## src/rtl/pipe_skid_reg.sv

```systemverilog
// Two-slot skid register for a multi-lane issue group.
// in_ready is registered so out_ready never reaches upstream combinationally.
module pipe_skid_reg #(
   parameter int WIDTH = 66,
   parameter int LANES = 2,
   parameter int CNTW  = 16
) (
   input  logic                   clk,
   input  logic                   reset,
   input  logic                   flush,
   input  logic [LANES-1:0]       in_valid,
   input  logic [LANES-1:0]       in_kill,
   input  logic [LANES*WIDTH-1:0] in_data,
   output logic                   in_ready,
   output logic [LANES-1:0]       out_valid,
   output logic [LANES*WIDTH-1:0] out_data,
   input  logic                   out_ready,
   output logic [1:0]             occupancy,
   output logic [CNTW-1:0]        stall_cnt
);

   typedef enum logic [1:0] {
      ST_EMPTY = 2'd0,
      ST_ONE   = 2'd1,
      ST_TWO   = 2'd2
   } state_e;

   state_e                 state_q, state_d;
   logic [LANES-1:0]       head_vld_q, head_vld_d;
   logic [LANES*WIDTH-1:0] head_dat_q, head_dat_d;
   logic [LANES-1:0]       skid_vld_q, skid_vld_d;
   logic [LANES*WIDTH-1:0] skid_dat_q, skid_dat_d;
   logic                   rdy_q, rdy_d;
   logic [CNTW-1:0]        cnt_q, cnt_d;

   logic [LANES-1:0] eff_vld;
   logic             in_fire;
   logic             out_fire;
   logic             stall;

   assign eff_vld  = in_valid & ~in_kill;
   assign in_fire  = rdy_q & (|eff_vld);
   assign out_fire = out_ready & (|head_vld_q);
   assign stall    = (|in_valid) & ~rdy_q & ~flush;

   always_comb begin
      state_d    = state_q;
      head_vld_d = head_vld_q;
      head_dat_d = head_dat_q;
      skid_vld_d = skid_vld_q;
      skid_dat_d = skid_dat_q;
      if (flush) begin
         state_d    = ST_EMPTY;
         head_vld_d = '0;
         skid_vld_d = '0;
      end else begin
         unique case (state_q)
            ST_EMPTY: begin
               if (in_fire) begin
                  state_d    = ST_ONE;
                  head_vld_d = eff_vld;
                  head_dat_d = in_data;
               end
            end
            ST_ONE: begin
               if (in_fire && out_fire) begin
                  head_vld_d = eff_vld;
                  head_dat_d = in_data;
               end else if (in_fire) begin
                  state_d    = ST_TWO;
                  skid_vld_d = eff_vld;
                  skid_dat_d = in_data;
               end else if (out_fire) begin
                  state_d    = ST_EMPTY;
                  head_vld_d = '0;
               end
            end
            ST_TWO: begin
               // in_ready is low here, so only the drain path exists
               if (out_fire) begin
                  state_d    = ST_ONE;
                  head_vld_d = skid_vld_q;
                  head_dat_d = skid_dat_q;
                  skid_vld_d = '0;
               end
            end
            default: begin
               state_d    = ST_EMPTY;
               head_vld_d = '0;
               skid_vld_d = '0;
            end
         endcase
      end
   end

   always_comb begin
      rdy_d = (state_d != ST_TWO);
      cnt_d = cnt_q;
      if (stall && (cnt_q != {CNTW{1'b1}})) begin
         cnt_d = cnt_q + 1'b1;
      end
   end

   always_ff @(posedge clk) begin
      if (reset) begin
         state_q    <= ST_EMPTY;
         head_vld_q <= '0;
         head_dat_q <= '0;
         skid_vld_q <= '0;
         skid_dat_q <= '0;
         rdy_q      <= 1'b1;
         cnt_q      <= '0;
      end else begin
         state_q    <= state_d;
         head_vld_q <= head_vld_d;
         head_dat_q <= head_dat_d;
         skid_vld_q <= skid_vld_d;
         skid_dat_q <= skid_dat_d;
         rdy_q      <= rdy_d;
         cnt_q      <= cnt_d;
      end
   end

   assign in_ready  = rdy_q;
   assign out_valid = head_vld_q;
   assign out_data  = head_dat_q;
   assign occupancy = state_q;
   assign stall_cnt = cnt_q;

endmodule

```

## config.mk

```make
export PLATFORM = ihp-sg13g2
export DESIGN_NAME = pipe_skid_reg
export DESIGN_NICKNAME = d
export VERILOG_FILES = /design/src/rtl/pipe_skid_reg.sv
export SDC_FILE = /design/constraint.sdc
export NUM_CORES = 1
export LEC_CHECK = 0
export ABC_AREA = 0
export BUFFER_PORTS_ARGS = -buffer_cell sg13g2_buf_2
export CAP_MARGIN = 40
export CORE_ASPECT_RATIO = 1.75
export CORE_UTILIZATION = 40
export CTS_BUF_LIST = sg13g2_buf_8
export CTS_CLUSTER_SIZE = 8
export DETAILED_ROUTE_END_ITERATION = 12
export PLACE_DENSITY = 0.69
export SETUP_SLACK_MARGIN = 0.1
export SYNTH_ARGS = -nofsm -noshare
export SYNTH_HDL_FRONTEND = slang
export SYNTH_SLANG_ARGS = --single-unit
```

## constraint.sdc

```tcl
create_clock -name clk -period 4 [get_ports clk]
set_clock_uncertainty 0.05 [all_clocks]
set_input_delay 0.4 -clock clk [delete_from_list [all_inputs] [get_ports clk]]
set_output_delay 0.4 -clock clk [all_outputs]
set_load 0.1 [all_outputs]
```

Yosys cells after proc, flatten, opt, wreduce, memory -nomap -nowiden
Cells that the tools add are included.
{"block": "totals", "regBits": 287, "input_bits": 140, "output_inout_bits": 153, "wordCells": 60}
{"block": "classes", "add_sub_neg": 1, "n_eq_ne": 11, "n_mux": 19, "bitwise_logic": 10, "n_reduce_logical": 12}
{"op": "132-bit 2-to-1 mux", "n": 3}
{"op": "132-bit one-hot mux with 3 select lines", "n": 1}
{"op": "2-bit 2-to-1 mux", "n": 12}
{"op": "2-bit one-hot mux with 3 select lines", "n": 3}
{"op": "16-bit by 1-bit adder with 16-bit output, second input constant", "n": 1}
{"op": "16-bit inequality test, second input constant", "n": 1}
{"op": "2-bit inequality test, second input constant", "n": 6}
{"op": "4-bit AND reduction", "n": 3}
{"op": "2-bit OR reduction", "n": 4}
{"op": "3-bit inequality test, second input constant", "n": 2}
{"op": "5-bit AND reduction", "n": 1}
{"op": "1-bit AND", "n": 4}
{"op": "1-bit NOT", "n": 4}
{"op": "3-bit nonzero test", "n": 1}
{"op": "2-bit AND", "n": 1}
{"op": "2-bit by 1-bit == test with 1-bit output, second input constant", "n": 1}
{"op": "2-bit == test, second input constant", "n": 1}
{"op": "1-bit logical AND", "n": 2}
{"op": "2-bit logical NOT", "n": 1}
{"op": "2-bit NOT", "n": 1}

Logic depth before layout (Yosys ltp)
Gate-level depths: netlist (run 1).
{"block": "depth", "depth_word": 9, "mapped_depth": 9, "ltp_nobuf": 4}

Worst setup path before layout (run 1)
Ideal clock, no wire load.
{"block": "synth_path", "path_kind": "flip-flop to flip-flop", "from": "register cnt_q[1] (netlist: stall_cnt[1])", "to": "register cnt_q[11] (netlist: stall_cnt[11])", "setup_ns": 0.122, "arrival_ns": 1.427, "t_required_ns": 3.828, "slack_ns": 2.400, "stages_incl_launch_ff": 8, "n_path_buf": 3, "period_less_slack_ns": 1.600, "path_cell_list": "dfrbpq_1 -> buf_4 -> and4_1 -> buf_2 -> nand4_1 -> buf_2 -> nor4_1 -> mux2_1"}
{"block": "synth_via", "elab_chain_cells": 2, "elab_cells_between_ends": 3, "classes_between": "add/sub (1); eq/ne (1); reduce/logical (1)"}
{"element": "from (decl)", "line_no": "34", "text": "logic [CNTW-1:0] cnt_q, cnt_d;"}
{"element": "from (signal assigned)", "line_no": "120", "text": "cnt_q <= cnt_d;"}
{"element": "branches (longest 2 deep; another with 16-bit by 1-bit adder with 16-bit output)"}
Several ways; the timed one is not identified.
A chain may end at the register's enable or synchronous reset.

Worst setup path in the final report (run 1)
{"block": "layout_path", "from": "register state_q[1] (netlist: occupancy[1])", "to": "register head_dat_q[111] (netlist: out_data[111])"}
{"block": "layout_via", "elab_chain_cells": 3, "elab_cells_between_ends": 9, "classes_between": "eq/ne (5); mux (1); reduce/logical (3)"}
{"element": "from (decl)", "line_no": "28", "text": "state_e state_q, state_d;"}
{"element": "from (signal assigned)", "line_no": "114", "text": "state_q <= state_d;"}
{"element": "2-bit by 1-bit == test with 1-bit output, or another cell as far along", "line_no": "57", "text": "unique case (state_q)"}
{"element": "2-bit inequality test (no source line) or 3-bit nonzero test (tied branches)"}
{"element": "5-bit AND reduction (no source line)"}
{"element": "to (signal assigned)", "line_no": "116", "text": "head_dat_q <= head_dat_d;"}
{"element": "to (decl)", "line_no": "30", "text": "logic [LANES*WIDTH-1:0] head_dat_q, head_dat_d;"}
Parallel ways exist; a longest one is shown, timed or not.

==> results of run 1 <==
==> layout make-up <==
| cell class | count | area (um^2) | area share, % |
|---|---|---|---|
| clock buffer | 49 | 1160 | 3.38 |
| clock inverter | 1 | 5.44 | 0.0159 |
| inverter | 9 | 49.0 | 0.143 |
| multi-input combinational | 1190 | 12900 | 37.7 |
| sequential | 287 | 14100 | 41.1 |
| tie | 287 | 2080 | 6.09 |
| timing repair buffer | 473 | 3980 | 11.6 |
==> state kept, by name, indices dropped and copies added (netlist names) <==
signal and flops:
out_data 132, occupancy 2, skid_dat_q 132, in_ready 1
skid_vld_q 2, out_valid 2, stall_cnt 16
==> layer usage <==
metal | track usage, % | up-vias | wire [um]
Metal5 | 0 | - | 4
Metal4 | 0 | 2 | 854
Metal3 | 13.0 | 145 | 26000
Metal2 | 19.8 | 5368 | 30100
Metal1 | - | 6622 | -
==> per-stage QoR <==
stage / utilization [%] / setup slack [ns] / instances / cell area, um^2 / hold WS, ns
floorplan: - / 2.40 / 1921 / 31000 / 0.312
global placement: 46.4 / 1.45 / 2246 / 33100 / 0.278
detailed placement: 46.4 / 1.38 / 2246 / 33100 / 0.288
CTS: 48.1 / 1.51 / 2296 / 34200 / 0.277
global route: 48.1 / 1.36 / 2296 / 34200 / 0.264
finish: 48.1 / 1.73 / 2296 / 34200 / 0.299
==> Yosys cell counts (all sizes together), types with 4 or more instances <==
| cell | n | share of area (%) |
|---|---|---|
| a21oi | 144 | 4.5 |
| a221oi | 6 | 0.30 |
| and2 | 4 | 0.13 |
| and4 | 6 | 0.30 |
| buf | 148 | 6.6 |
| dfrbpq | 287 | 49 |
| inv | 9 | 0.17 |
| mux2 | 277 | 17 |
| nand2 | 274 | 6.9 |
| nand2b | 4 | 0.13 |
| nand3 | 4 | 0.13 |
| nand4 | 6 | 0.23 |
| nor2 | 23 | 0.58 |
| nor2b | 409 | 13 |
| nor3 | 11 | 0.37 |
| nor4 | 4 | 0.15 |
| o21ai | 6 | 0.19 |
| or3 | 4 | 0.18 |
==> cell usage in the layout, fill, tap and decap left out <==
master | Yosys | final
buf_8 | 22 | 49
nor2_1 | 23 | 23
dfrbpq_1 | 287 | 287
a221oi_1 | 6 | 6
buf_4 | 13 | 1
nor3_1 | 10 | 10
nand3b_1 | 2 | 2
and2_1 | 4 | 4
and3_1 | 1 | 1
buf_2 | 27 | 296
a22oi_1 | 2 | 2
nand2b_1 | 4 | 4
a21oi_1 | 144 | 144
nand3_1 | 4 | 4
mux2_1 | 277 | 277
or3_1 | 4 | 4
inv_1 | 9 | 10
o21ai_1 | 6 | 6
nand4_1 | 6 | 6
tiehi | 1 | 287
nor3_2 | 1 | 1
nor4_1 | 4 | 4
nor2b_1 | 409 | 409
and4_1 | 6 | 6
a21o_1 | 1 | 1
buf_1 | 77 | 176
or2_1 | 2 | 2
nand2_1 | 274 | 274
==> worst reg2reg max path, delay by kind of cell (launching register included) <==
family	cells	stage delay (ns)
buffers and inverters	3	0.79
AO/OA/AOI/OAI	1	0.68
multiplexers	1	0.23
flip-flops	1	0.21
AND/OR/NAND/NOR	2	0.19
==> cells by family after synthesis <==
family                 synth area share (%)
other                                0.0251
and+or+nand+nor                        22.1
muxes                                  17.4
buffers and inverters                  6.81
DFF                                    48.6
AOI/OAI and AO/OA                      5.12
==> report_power, final <==
group | switching (mW) | total [mW] | internal [mW]
Clock | 0.743 | 1.65 | 0.904
Sequential | 0.0317 | 4.03 | 4.00
Combinational | 0.494 | 0.759 | 0.265
Total | 1.27 | 6.44 | 5.17
==> worst min-delay path by stage <==
stage	start	end	slack [ns]	cells after the start
floorplan	skid_dat_q[100]	skid_dat_q[100]	0.31	2
global placement	stall_cnt[5]	stall_cnt[5]	0.28	2
detailed placement	stall_cnt[15]	stall_cnt[15]	0.29	2
CTS	in_data[61]	skid_dat_q[61]	0.28	3
global route	in_data[59]	skid_dat_q[59]	0.26	3
finish	stall_cnt[15]	stall_cnt[15]	0.30	2
==> impl_metrics.toml, run 1 <==
[outcome]
status = "finished, final reports clean"

[synthesis]
avgSynthCellArea_um2 = 17.7
synth_area_um2 = 28900
synth_seq_cells = 287
ys_seq_area_share_pct = 48.6
synth_warnings = 1
synth_cell_types = 29
synth_ff_type = "dfrbpq_1"
synth_cells = 1635

[clock_network]
post_cts_resized = 0
clk_pin_slew_worst_paths_ns = 0.03
cts_root_buf = "buf_8"
ctsLongestPathBuffers = 3
cts.sinks = 287
cts_buffers = 45
insertion_delay_ns = 0.30
ctsHoldBuffers = 0
htree_levels = 3
cts_tree = "built"
cts_setup_buffers = 0

[pwr]
power_density_nw_per_um2 = 188
leakage_nw = 2470
max-vdd-ir-drop_mv = 4.12
power_mw = 6.44

[sta]
min_period_ns = 2.27
setup_tns_ns = 0
drv_fanout = 0
clock.fmax_mhz = 441
tightestPinTransition_ns = 0.836
setup_viol = 0
relSlewSlack_pct = 66.7
period_share_pct = 56.7
final-hold-violation-count = 0
rsz0062_at_grt = "false"
slew_viol_final = 0

[worst_hold_path]
hp-class = "reg -> reg"

[global_routing]
grt.overflow.total = 0
grt_pass1_vias = 12900
grt_pass1_wl_mm = 88.7
grt_use_total_pct = 8.03
grt_max_degree = 9
antenna_found_initial = 0

[critical_path]
cp_top_family = "buffers and inverters"
cp-end-kind = "register"
worst_r2r_startpoint = "occupancy[1]"
cp_num_cells = 7
critPathCapture = "out_data[111]"
cpMostUsedCell = "buf_1"
critical_path_arrival_ns = 2.39
ff2ff_path_depth = 7
critPathSlowestCell = "a221oi_1"
worst-path-buf-inv = 3
r2r-end = "out_data[111]"
cp-startpoint = "occupancy[1]"
max_stage_delay_ns = 0.68
start_kind = "register"
timing_worst_setup_path_type = "reg -> reg"
crit_chain = "buf_1 -> nand2b_1 -> nor2_1 -> a221oi_1 -> buf_2 -> buf_1 -> mux2_1"
required_ns = 4.12
crit_fanout = 8
r2r_slack_ns = 1.73

[detailed_routing]
first_iter_violations = 491
drt_wl_total_mm = 57.0
vias = 12100
route.detailed.drc = 0
drt_pass1_iterations = 4
postRouteAntennaNets = 0
via_per_inst = 5.29
wl_per_cell_um = 24.8

[final_layout]
area_delta_synth_final_pct = 18.3
antenna_cells = 0
layout.nets = 2433
fillers = 4181
drive_above_1_share_pct = 15.1

[floorplanning]
core-area_um2 = 71200
start_util_pct = 40.6
taps = 0
ioPinCount = 293
rows = 93
die_w_um = 238
die_h_um = 391
die_area_um2 = 93100

[place]
io_buffers = 292
gp_congestion = 0.556
dp_hpwl_mm = 46.0

[flow_run]
drv_cap = 0
(Power assumes the default switching activity.)
==> run 2: changes to the inputs <==
--- a/config.mk
+++ b/config.mk
@@ -5,7 +5,7 @@
 export SDC_FILE = /design/constraint.sdc
 export NUM_CORES = 1
 export LEC_CHECK = 0
-export ABC_AREA = 0
+export ABC_AREA = 1
 export BUFFER_PORTS_ARGS = -buffer_cell sg13g2_buf_2
 export CAP_MARGIN = 40
 export CORE_ASPECT_RATIO = 1.75
@@ -13,7 +13,7 @@
 export CTS_BUF_LIST = sg13g2_buf_8
 export CTS_CLUSTER_SIZE = 8
 export DETAILED_ROUTE_END_ITERATION = 12
-export PLACE_DENSITY = 0.69
+export PLACE_DENSITY = 0.7
 export SETUP_SLACK_MARGIN = 0.1
 export SYNTH_ARGS = -nofsm -noshare
 export SYNTH_HDL_FRONTEND = slang
==> constraint.sdc (replaced) <==
create_clock -name clk -period 2.15 [get_ports clk]
set_clock_uncertainty 0.05 [all_clocks]
set_input_delay 0.215 -clock clk [delete_from_list [all_inputs] [get_ports clk]]
set_output_delay 0.215 -clock clk [all_outputs]
set_load 0.1 [all_outputs]
==> run 2 against run 1 <==
First-iteration DRC count rose by 16%. Setup slack got worse by 1.6 ns. Flip-flop and latch count unchanged. Wire length is 10% lower. Clock power up 82%. Highest routed layer unchanged. Critical endpoint is now stall_cnt[3]. Core utilization is 3.7 points higher.
==> impl_metrics.toml, run 2 <==
[outcome]
status = "finished, final reports clean"

[critical_path]
crit_chain = "nand2_2 -> nor3_2 -> nand4_1 -> nor3_2 -> nand4_1 -> nor3_2 -> nand3_1 -> buf_1 -> buf_1 -> nand3_1 -> nand2_1 -> nor2_1"
crit_fanout = 8
max_stage_delay_ns = 0.21
cp-end-kind = "register"
critical_path_arrival_ns = 2.12
cp-startpoint = "stall_cnt[1]"
start_kind = "register"
ff2ff_path_depth = 12
timing_worst_setup_path_type = "reg -> reg"
required_ns = 2.27
cpMostUsedCell = "nor3_2"
worst_r2r_startpoint = "stall_cnt[1]"
r2r-end = "stall_cnt[3]"
critPathSlowestCell = "dfrbpq_2"
r2r_slack_ns = 0.14

[detailed_routing]
wl_per_cell_um = 23.0
via_per_inst = 5.29
first_iter_violations = 571
vias = 11800
drt_wl_total_mm = 51.2
drt_pass1_iterations = 5
postRouteAntennaNets = 0
route.detailed.drc = 0

[final_layout]
area_delta_synth_final_pct = 27.8
layout_common_cells = "403 x a21oi_1, 304 x buf_2, 287 x tiehi"
drive_above_1_share_pct = 17.0
layout.nets = 2365
fillers = 3429
multiInputGateArea_um2 = 8180
regArea_um2 = 14100
antenna_cells = 0
layout_commonest_cell = "a21oi_1"

[synthesis]
ys_top_cells_by_count = "403 x a21oi_1, 287 x dfrbpq_1, 270 x o21ai_1, 165 x nor2_1, 156 x inv_1"
synth_area_um2 = 24100
ys_seq_area_share_pct = 58.4
synth_compound_area_share_pct = 25.5
synth_comb_area_leader = "compound AO/OA/AOI/OAI gates"
synth_warnings = 1
synth.area.top_cells = "dfrbpq_1 58%, a21oi_1 15%, o21ai_1 10%, nor2_1 5.0%, buf_1 3.6%"
avgSynthCellArea_um2 = 16.1
synth_cell_types = 25
yosys.area_share.simple_pct = 7.83
synth_top_area_share_pct = 58.4
synth_top_cell_by_area = "dfrbpq_1"
synth_cells = 1497
synth_ff_type = "dfrbpq_1"
synth_seq_cells = 287
synthMuxAreaShare_pct = 0
synthXorXnorAreaFrac_pct = 0.663
synth_most_common_cell = "a21oi_1"

[worst_hold_path]
holdCritStartpoint = "reset"
hp-class = "in -> reg"
whs_path_depth = 2
hold_end = "stall_cnt[12]"

[sta]
final-hold-violation-count = 0
setup_viol = 0
fin_hold_ws_ns = 0.0607
clock.fmax_mhz = 498
tightestPinTransition_ns = 0.327
slew_viol_final = 0
period_share_pct = 93.4
finalWorstSetupSlack_ns = 0.141
rsz0062_at_grt = "false"
relSlewSlack_pct = 87.0
min_period_ns = 2.01
drv_fanout = 0

[global_routing]
grt_pass1_vias = 12000
antenna_found_initial = 0
grt_use_total_pct = 8.52
grt.overflow.total = 0
grt_pass1_wl_mm = 79.6
grt_max_degree = 9

[floorplanning]
ioPinCount = 293
die_area_um2 = 79200
die_w_um = 220
taps = 0
core-area_um2 = 59400
start_util_pct = 40.5
rows = 85
die_h_um = 359

[clock_network]
cts_tree = "built"
cts_buffers = 45
htree_levels = 3
cts_root_buf = "buf_8"
ctsLongestPathBuffers = 3
cts.sinks = 287
clk_pin_slew_worst_paths_ns = 0.03
insertion_delay_ns = 0.29

[pwr]
power_mw = 12.4
max-vdd-ir-drop_mv = 7.80
power_density_nw_per_um2 = 402
leakage_nw = 1930

[place]
pre_cts_slack_ns = -0.0114
gp_congestion = 0.554
dp_hpwl_mm = 41.6
io_buffers = 292

[flow_run]
drv_cap = 0
## run 2: power by group
group	switching, mW	total [mW]	internal [mW]
Clock	1.32	3.00	1.68
Combinational	1.30	1.68	0.379
Sequential	0.0975	7.70	7.60
Total	2.72	12.4	9.66
## run 2: per-layer routing
metal	wire (um)	vias to the layer above	track usage, %
Metal1	-	6449	-
Metal2	27300	5170	21.1
Metal3	23100	161	13.7
Metal4	778	2	0.0275
Metal5	3	-	0
## run 2: through the flow
stage | utilization, % | cell area [um^2] | instances | setup TNS, ns
detailed placement | 49.7 | 29500 | 2169 | -0.0114
CTS | 51.7 | 30700 | 2221 | 0
floorplan | - | 26100 | 1783 | 0
global route | 51.8 | 30800 | 2228 | 0
global placement | 49.7 | 29500 | 2169 | 0
finish | 51.8 | 30800 | 2228 | 0
## run 2: kinds of logic (layout without fill, tap and decap cells)
| group | count (synthesis) | in the layout |
|---|---|---|
| AO/OA/AOI/OAI | 676 | 676 |
| XOR/XNOR | 11 | 11 |
| buffers and inverters | 282 | 727 |
| flip-flops | 287 | 287 |
| other | 1 | 287 |
| AND/OR/NAND/NOR | 240 | 240 |
## run 2: repair_timing
action / in CTS / in global routing
resized for setup: 0 / 0
hold buffers: 0 / 0
pin swaps: 2 / 6
setup endpoints to repair: 5 / 13
hold endpoints to repair: 0 / 0
setup buffers: 2 / 7
## run 2: worst max-delay path, delay by kind of cell (launching register included)
family / cells / cell delay [ns]
buf+inv: 2 / 0.27
flops: 1 / 0.21
simple gates: 10 / 1.35
## run 2: area by class of cell
type,count,area share [%]
sequential,287,45.7
multi-input combinational,927,26.6
timing repair buffer,519,14.3
tie,287,6.77
clock buffer,49,3.76
inverter,158,2.84
clock inverter,1,0.0177
## run 2: worst max path at each step
stage | to | slack, ns
after floorplan | stall_cnt[9] | 0.23
after global placement | stall_cnt[6] | 0.15
after detailed placement | stall_cnt[3] | -0.01
after CTS | stall_cnt[3] | 0.11
after global routing | stall_cnt[3] | 0.06
final | stall_cnt[3] | 0.14
==> run 3: changes to the inputs <==
--- a/config.mk
+++ b/config.mk
@@ -9,6 +9,7 @@
 export BUFFER_PORTS_ARGS = -buffer_cell sg13g2_buf_2
 export CAP_MARGIN = 40
 export CORE_ASPECT_RATIO = 1.75
+export CORE_MARGIN = 35
 export CORE_UTILIZATION = 40
 export CTS_BUF_LIST = sg13g2_buf_8
 export CTS_CLUSTER_SIZE = 8
==> run 3 against run 2 <==
Sequential power about the same. Largest cell class unchanged. Die area up 27%. Non-clock buffer count up 2. Hold slack better by 0.0028 ns. Combinational power up 3%. Setup slack better by 0.020 ns. Clock power up 2%. Core utilization up 0.16 points. Register-to-register slack better by 0.02 ns. Final area up 0.57%.
==> impl_metrics.toml, run 3 (synthesis gave the netlist of run 2 again) <==
[detailed_routing]
wl_metal2_mm = 29.3
vias = 11900
wl_per_cell_um = 26.1
drt_wl_total_mm = 58.3
route.metal3.wl_mm = 28.0
wl_metal4_um = 913
via_per_inst = 5.32
first_iter_violations = 574
route.detailed.drc = 0
drt_pass1_iterations = 5
postRouteAntennaNets = 0

[critical_path]
r2r_slack_ns = 0.16
max_stage_delay_ns = 0.24
crit_chain = "nand2_2 -> nor3_2 -> nand4_1 -> nor3_2 -> nand4_1 -> nor3_2 -> nand3_1 -> buf_2 -> buf_2 -> nand3_1 -> nand2_1 -> nor2_1"
required_ns = 2.27
ff2ff_path_depth = 12
crit_fanout = 6
critPathSlowestCell = "nand4_1"
cpMostUsedCell = "nor3_2"
critical_path_arrival_ns = 2.11
timing_worst_setup_path_type = "reg -> reg"
worst_r2r_startpoint = "stall_cnt[1]"
cp-end-kind = "register"
start_kind = "register"
r2r-end = "stall_cnt[1]"

[worst_hold_path]
hp-class = "in -> reg"
whs_path_depth = 2
holdCritStartpoint = "reset"
hold_end = "stall_cnt[15]"

[floorplanning]
core-area_um2 = 59500
ioPinCount = 293
rows = 85
die_h_um = 394
die_area_um2 = 101000
start_util_pct = 40.4
die_w_um = 255
taps = 0

[final_layout]
drive_above_1_share_pct = 18.1
layout_common_cells = "403 x a21oi_1, 316 x buf_2, 287 x tiehi"
design_area_um2 = 30900
antenna_cells = 0
layout.nets = 2367
area_delta_synth_final_pct = 28.5
layout_commonest_cell = "a21oi_1"
final_util_pct = 52.0
fillers = 3402

[pwr]
power_mw = 12.5
switchingPower_mw = 2.79
power_frac_seq_pct = 61.7
p_int_mw = 9.68
power_density_nw_per_um2 = 403
leakage_nw = 1940
p_comb_share_pct = 13.9
max-vdd-ir-drop_mv = 11.4
p_sw_share_pct = 22.4
p_clk_share_pct = 24.4

[place]
postPlaceCellArea_um2 = 29700
io_buffers = 292
dp_hpwl_mm = 47.7
gp_congestion = 0.572

[clock_network]
insertion_delay_ns = 0.30
cts_buffers = 45
cts_root_buf = "buf_8"
cts_tree = "built"
cts.sinks = 287
ctsLongestPathBuffers = 3
clk_pin_slew_worst_paths_ns = 0.04
htree_levels = 3

[flow_run]
drv_cap = 0

[sta]
setup_viol = 0
tightestPinTransition_ns = 0.330
slew_viol_final = 0
drv_fanout = 0
period_share_pct = 92.5
final-hold-violation-count = 0
clock.fmax_mhz = 503
relSlewSlack_pct = 86.8
rsz0062_at_grt = "true"
min_period_ns = 1.99

[global_routing]
grt.overflow.total = 0
antenna_found_initial = 0
grt_pass1_wl_mm = 85.4
grt_max_degree = 9
grt_use_total_pct = 7.40
grt_pass1_vias = 12000

[outcome]
status = "finished, final reports clean"
[run 3: changes by cell type in the layout (fill, tap and decap cells not counted)]
cell	change
buf_1	-22
buf_2	+12
inv_4	+1
buf_4	+7
inv_1	-1
buf_8	+5
[run 3: through the flow]
| stage | hold slack [ns] | setup slack, ns | cells | TNS (ns) |
|---|---|---|---|---|
| CTS | 0.0214 | 0.115 | 2220 | 0 |
| floorplan | 0.219 | 0.230 | 1783 | 0 |
| global route | 0.00550 | 0.0282 | 2230 | 0 |
| detailed placement | 0.231 | -0.185 | 2170 | -3.41 |
| global placement | 0.228 | 0.156 | 2166 | 0 |
| finish | 0.0635 | 0.160 | 2230 | 0 |
[run 3: repair_timing]
| action | 4_1_cts | 5_1_grt |
|---|---|---|
| setup endpoints to repair | 19 | 19 |
| pin swaps | 0 | 7 |
| setup buffers | 0 | 10 |
| gates resized for setup | 1 | 4 |
| hold buffers | 0 | 0 |
[run 3: worst max-delay path by stage]
stage	startpoint	end	slack, ns	depth (start not counted)
CTS	stall_cnt[1]	stall_cnt[1]	0.12	12
global route	stall_cnt[1]	stall_cnt[1]	0.03	12
floorplan	stall_cnt[4]	stall_cnt[9]	0.23	10
finish	stall_cnt[1]	stall_cnt[1]	0.16	12
global placement	in_valid[0]	out_data[33]	0.16	13
detailed placement	in_valid[0]	out_data[88]	-0.19	14
[run 3: worst max-delay path: cells and delay by family (launching register included)]
family,cells,cell delay (ns)
simple gates,10,1.38
flops,1,0.22
buf+inv,2,0.22
[run 3: layout make-up]
cell class / count / area, um^2 / share of cell area [%]
tie: 287 / 2080 / 6.73
multi-input combinational: 927 / 8180 / 26.5
clock inverter: 1 / 5.44 / 0.0176
clock buffer: 49 / 1160 / 3.74
inverter: 158 / 880 / 2.84
sequential: 287 / 14100 / 45.5
timing repair buffer: 521 / 4560 / 14.7
[run 3: power by group through the flow]
| stage | Sequential [mW] | Clock, mW | Combinational [mW] |
|---|---|---|---|
| CTS | 7.69 | 3.12 | 1.74 |
| global placement | 7.76 | 0 | 1.71 |
| detailed placement | 7.77 | 0 | 1.73 |
| floorplan | 8.53 | 0 | 0.415 |
| finish | 7.69 | 3.05 | 1.73 |
| global route | 7.70 | 3.31 | 1.85 |
[run 3: per-layer routing]
metal   vias up  share of wire (%)  GRT usage, %
Metal1     6436                  -             -
Metal2     5242                 50          17.3
Metal3      177                 48          12.6
Metal4        2                1.6        0.0552
Metal5        -             0.0052             0
